$ cat src/rtl/ntt_pointwise_mul.sv
// Pointwise modular multiply of two latched NTT-domain vectors.
// Accepts an a/b vector pair through a valid/ready handshake, then streams
// (a[i]*b[i]) mod Q for i = 0..N-1 with valid/ready backpressure.
// Each element takes three cycles: MUL, RED, then OUT until accepted.
// Optional range check on accepted coefficients: define NTT_PW_RANGE_CHECK_EN.
module ntt_pointwise_mul #(
  parameter int unsigned N = 8,
  parameter int unsigned W = 8,
  parameter int unsigned Q = 17,
  localparam int unsigned IW = (N > 1) ? $clog2(N) : 1
) (
  input  logic                clk,
  input  logic                rst,
  input  logic                in_valid,
  output logic                in_ready,
  input  logic [N-1:0][W-1:0] a,
  input  logic [N-1:0][W-1:0] b,
  output logic                out_valid,
  input  logic                out_ready,
  output logic [W-1:0]        out_data,
  output logic [IW-1:0]       out_idx,
  output logic                out_last,
  output logic                busy,
  output logic                err
);

  localparam logic [IW-1:0]  LastIdx = IW'(N - 1);
  localparam logic [2*W-1:0] QProd   = (2*W)'(Q);

  typedef enum logic [1:0] {StIdle, StMul, StRed, StOut} state_t;

  state_t              state_q;
  logic [N-1:0][W-1:0] a_q;
  logic [N-1:0][W-1:0] b_q;
  logic [IW-1:0]       idx_q;
  logic [2*W-1:0]      prod_q;
  logic [2*W-1:0]      mul_prod;

  // Full-width product of the currently selected coefficient pair.
  always_comb begin
    mul_prod = (2*W)'(a_q[idx_q]) * (2*W)'(b_q[idx_q]);
  end

  // Control FSM with registered handshake and stream outputs.
  always_ff @(posedge clk or posedge rst) begin
    if (rst) begin
      state_q   <= StIdle;
      a_q       <= '0;
      b_q       <= '0;
      idx_q     <= '0;
      prod_q    <= '0;
      in_ready  <= 1'b1;
      out_valid <= 1'b0;
      out_data  <= '0;
      out_idx   <= '0;
      out_last  <= 1'b0;
      busy      <= 1'b0;
    end else begin
      unique case (state_q)
        StIdle: begin
          if (in_valid) begin
            a_q      <= a;
            b_q      <= b;
            idx_q    <= '0;
            in_ready <= 1'b0;
            busy     <= 1'b1;
            state_q  <= StMul;
          end
        end
        StMul: begin
          prod_q  <= mul_prod;
          state_q <= StRed;
        end
        StRed: begin
          // Full-range reduction: latched operands may themselves be >= Q.
          out_data  <= W'(prod_q % QProd);
          out_idx   <= idx_q;
          out_last  <= (idx_q == LastIdx);
          out_valid <= 1'b1;
          state_q   <= StOut;
        end
        StOut: begin
          if (out_ready) begin
            out_valid <= 1'b0;
            if (idx_q == LastIdx) begin
              in_ready <= 1'b1;
              busy     <= 1'b0;
              state_q  <= StIdle;
            end else begin
              idx_q   <= idx_q + 1'b1;
              state_q <= StMul;
            end
          end
        end
        default: state_q <= StIdle;
      endcase
    end
  end

`ifdef NTT_PW_RANGE_CHECK_EN
  localparam logic [W-1:0] QCoef = W'(Q);

  logic range_bad;

  // Flags any incoming coefficient outside [0, Q).
  always_comb begin
    range_bad = 1'b0;
    for (int i = 0; i < N; i++) begin
      if (a[i] >= QCoef || b[i] >= QCoef) begin
        range_bad = 1'b1;
      end
    end
  end

  // Sticky error, sampled only on the accept edge.
  always_ff @(posedge clk or posedge rst) begin
    if (rst) begin
      err <= 1'b0;
    end else if (state_q == StIdle && in_valid && range_bad) begin
      err <= 1'b1;
    end
  end
`else
  assign err = 1'b0;
`endif

endmodule

$ cat config.mk
export PLATFORM = asap7
export DESIGN_NAME = ntt_pointwise_mul
export DESIGN_NICKNAME = d
export VERILOG_FILES = /design/src/rtl/ntt_pointwise_mul.sv
export SDC_FILE = /design/constraint.sdc
export NUM_CORES = 1
export LEC_CHECK = 0
export ABC_CLOCK_PERIOD_IN_PS = 980
export BUFFER_PORTS_ARGS = -buffer_cell BUFx4_ASAP7_75t_R
export CAP_MARGIN = 15
export CORE_MARGIN = 0.75
export CORE_UTILIZATION = 30
export CORNER = TC
export CTS_CLUSTER_DIAMETER = 30
export DETAILED_ROUTE_END_ITERATION = 8
export PLACE_DENSITY = 0.47
export SLEW_MARGIN = 15
export SYNTH_ARGS = -nofsm -noshare
export SYNTH_HDL_FRONTEND = slang
export SYNTH_SLANG_ARGS = --single-unit
$ cat constraint.sdc
# times in ps, capacitances in fF
create_clock -name clk -period 980 [get_ports clk]
set_clock_uncertainty 10 [all_clocks]
set_input_delay 196 -clock clk [delete_from_list [all_inputs] [get_ports clk]]
set_output_delay 196 -clock clk [all_outputs]
set_load 0.5 [all_outputs]
==> impl_results.md <==
- Worst skew pair latency: 88 ps
- Total number of vias: 13600
- GRT overflow: 0
- M3 routed WL: 2.21 mm
- Crit path required time: 1047 ps
- Startpoint Class: flop
- Row count: 91
- Clock buffer depth: 2
- Synthesis Warnings: 1
- RSZ-0062 raised after global routing: true
- NumNets Final: 1905
- CTS hold repair buffers: 0
- Final-report hold violation count: 0
- First-pass GRT wire length: 6.59 mm
- H-Tree Depth: 4
- CTS Sinks: 161
- Post-route ant nets: 0
- R2R cell count: 26
- Core area: 606 um2
- Largest net degree at the start of global routing: 107
- CTS tree: built
- Worst path max stage delay: 62 ps
- Die width: 26.2 um
- WL/cell: 2.29 um
- Seq/Total Area, Yosys: 0.333
- Setup CP Type: flop to flop
- Clock-pin slew on the worst setup and hold paths: 14 ps
- WHS: 46.2 ps
- Crit path arrival time: 1043 ps
- Count of unique library cells instantiated by Yosys: 48
- WHS Endpoint: busy
- Reg-to-reg endpoint: out_data[3]
- Crit path max fanout: 6
- Ys async rst share: 1.00
- Worst slew pin tran: 231 ps
- Placed cell count: 1855
- Commonest non-fill, non-tap cell in the layout: NAND2x1
- Vias in the first global route: 12345
- Pre-antenna DRT Iters: 4
- Max cap viols: 0
- Final GP Congestion: 0.545
- Synthesized flop and latch total: 161
- Synth Cell Area: 183 um2
- Reg-to-reg startpoint: prod_q[11]
- M2 WL: 1.89 mm
- Die area: 687 um2
- Fin crit share: 0.996
- Final non-filler cell total: 1932
- Routed wire length: 4.43 mm
- Final Setup Violations: 0
- Max-slew violation count: 0
- Share of layout cells above drive strength 1: 0.430
- Mean Syn Cell Area: 0.131 um2
- Port bufs: 143
- Nature of the critical path endpoint: flop
- Post-DP HPWL: 3.05 mm
- DRC Markers: 0
- Hold Path Cell Cnt: 1
- HP Class: flop to flop
- Gr usage total: 0.0762
- HP Start: busy
- Diodes inserted: 0
- Slew HR: 0.278
- CTS Root Buffer Type: BUFx8
- CTS buffer count: 17
- Top FF cell, synth: DFFASRHQNx1
- Initial Utilization: 0.302
- Achievable Freq: 1020 MHz
- Mapped Cells: 1398
- Routed vias/inst: 7.04
- Drt initial violations: 329
- Period minus WS final: 976 ps
- Outcome: complete, no violations
- Final Util: 0.367
- DR WL M4: 247 um
- Chip height: 26.2 um
- IO Pins: 148
- Slowest cell on crit path: DFFASRHQNx1
- Area Growth Syn to Fin: 21.7%
- Most frequent cells in the layout: NAND2x1 (229), OA21x2 (193), DFFASRHQNx1 (161), TIEHIx1 (161), BUFx4 (143)
- Reg2Reg Setup Slack: 4 ps
-- cell usage after synthesis (4+ instances only) --
library cell  number  area share
OR3x1             44       0.021
NOR3x1             4      0.0035
NAND2x1          234        0.11
AO21x1            60       0.029
AND3x1            27       0.013
INVx1            143       0.034
AND4x1            10      0.0056
OA21x2           192        0.11
AOI22x1           10      0.0080
AOI21x1           11      0.0070
MAJx2             15       0.011
XOR2x2            15       0.013
AO22x1             6      0.0043
AND2x2            99       0.047
BUFx6f             8      0.0064
AO221x1            6      0.0048
OA31x2             6      0.0072
OR4x1             16      0.0089
BUFx2             70       0.028
OR5x1              4      0.0025
OAI21x1           25       0.016
NOR2x1            24       0.011
AOI211x1           9      0.0086
FAx1              36       0.040
OAI22x1            4      0.0032
OA211x2           62       0.039
AO31x2             8       0.010
XNOR2x2           33       0.029
OR2x2             24       0.011
AO32x1            12      0.0076
DFFASRHQNx1      161        0.33
-- repair_timing --
action | 4_1_cts | 5_1_grt
resized for setup | 6 | 20
endpoints found under the setup margin | 3 | 8
pin swaps | 8 | 61
setup buffers | 5 | 31
gates cloned | 1 | 7
-- worst max-delay path, delay by kind of cell (launching register included) --
family                 cells  cell delay (ps)
DFF                        1               62
AOI/OAI and AO/OA         14              480
buffers and inverters      2               49
and+or+nand+nor           10              359
-- worst max-delay path by stage --
stage | slack (ps) | start | endpoint
2_1_floorplan | 0.2 | idx_q[0] | prod_q[15]
3_3_place_gp | -11 | prod_q[11] | out_data[3]
3_5_place_dp | -17 | prod_q[11] | out_data[3]
4_1_cts | -1 | prod_q[11] | out_data[3]
5_1_grt | -22 | prod_q[11] | out_data[3]
6_report | 4 | prod_q[11] | out_data[3]
-- kinds of logic after synthesis --
| kind of cell | Yosys count | synth area share |
|---|---|---|
| and+or+nand+nor | 491 | 0.241 |
| DFF | 161 | 0.333 |
| buffers and inverters | 224 | 0.0697 |
| xor gates and xnor gates | 49 | 0.0430 |
| AOI/OAI and AO/OA | 420 | 0.262 |
| adders and majority gates | 51 | 0.0509 |
| other | 2 | 0.000478 |
-- metal layers --
layer	GRT usage	share of wire	vias up
M2	0.183	0.43	7791
M3	0.150	0.50	549
M6	0	0	0
M4	0.0220	0.056	108
M5	0.0159	0.020	0
M7	0	0	-
M1	-	-	5152
-- flip-flops by register name, indices dropped and copies added (netlist names) --
| register | count |
|---|---|
| a_q | 64 |
| b_q | 64 |
| busy | 1 |
| idx_q | 3 |
| in_ready | 1 |
| out_data | 5 |
| out_idx | 3 |
| out_last | 1 |
| out_valid | 1 |
| prod_q | 16 |
| state_q | 2 |
-- area by class of cell --
type	count	area, um2
clock buffers	23	6.08
tie cells	165	7.22
repair buffers	235	25.5
multi-input cells	1012	110
fillers	3029	384
clock inverters	9	1.11
well taps	182	5.31
inverters	145	6.49
flip-flops and latches	161	61.0
-- through the flow --
stage	cell area (um2)	setup TNS, ps	worst slack [ps]
after floorplan	191	0	0.180
after global placement	209	-12.6	-11.4
after detailed placement	209	-24.5	-16.9
after CTS	217	-1.16	-1.16
after global routing	223	-78.7	-21.8
final	223	0	3.84
Power is left out: the tool's default activity adds up to more than one toggle a clock period on the data nets, which glitch-free logic cannot reach.
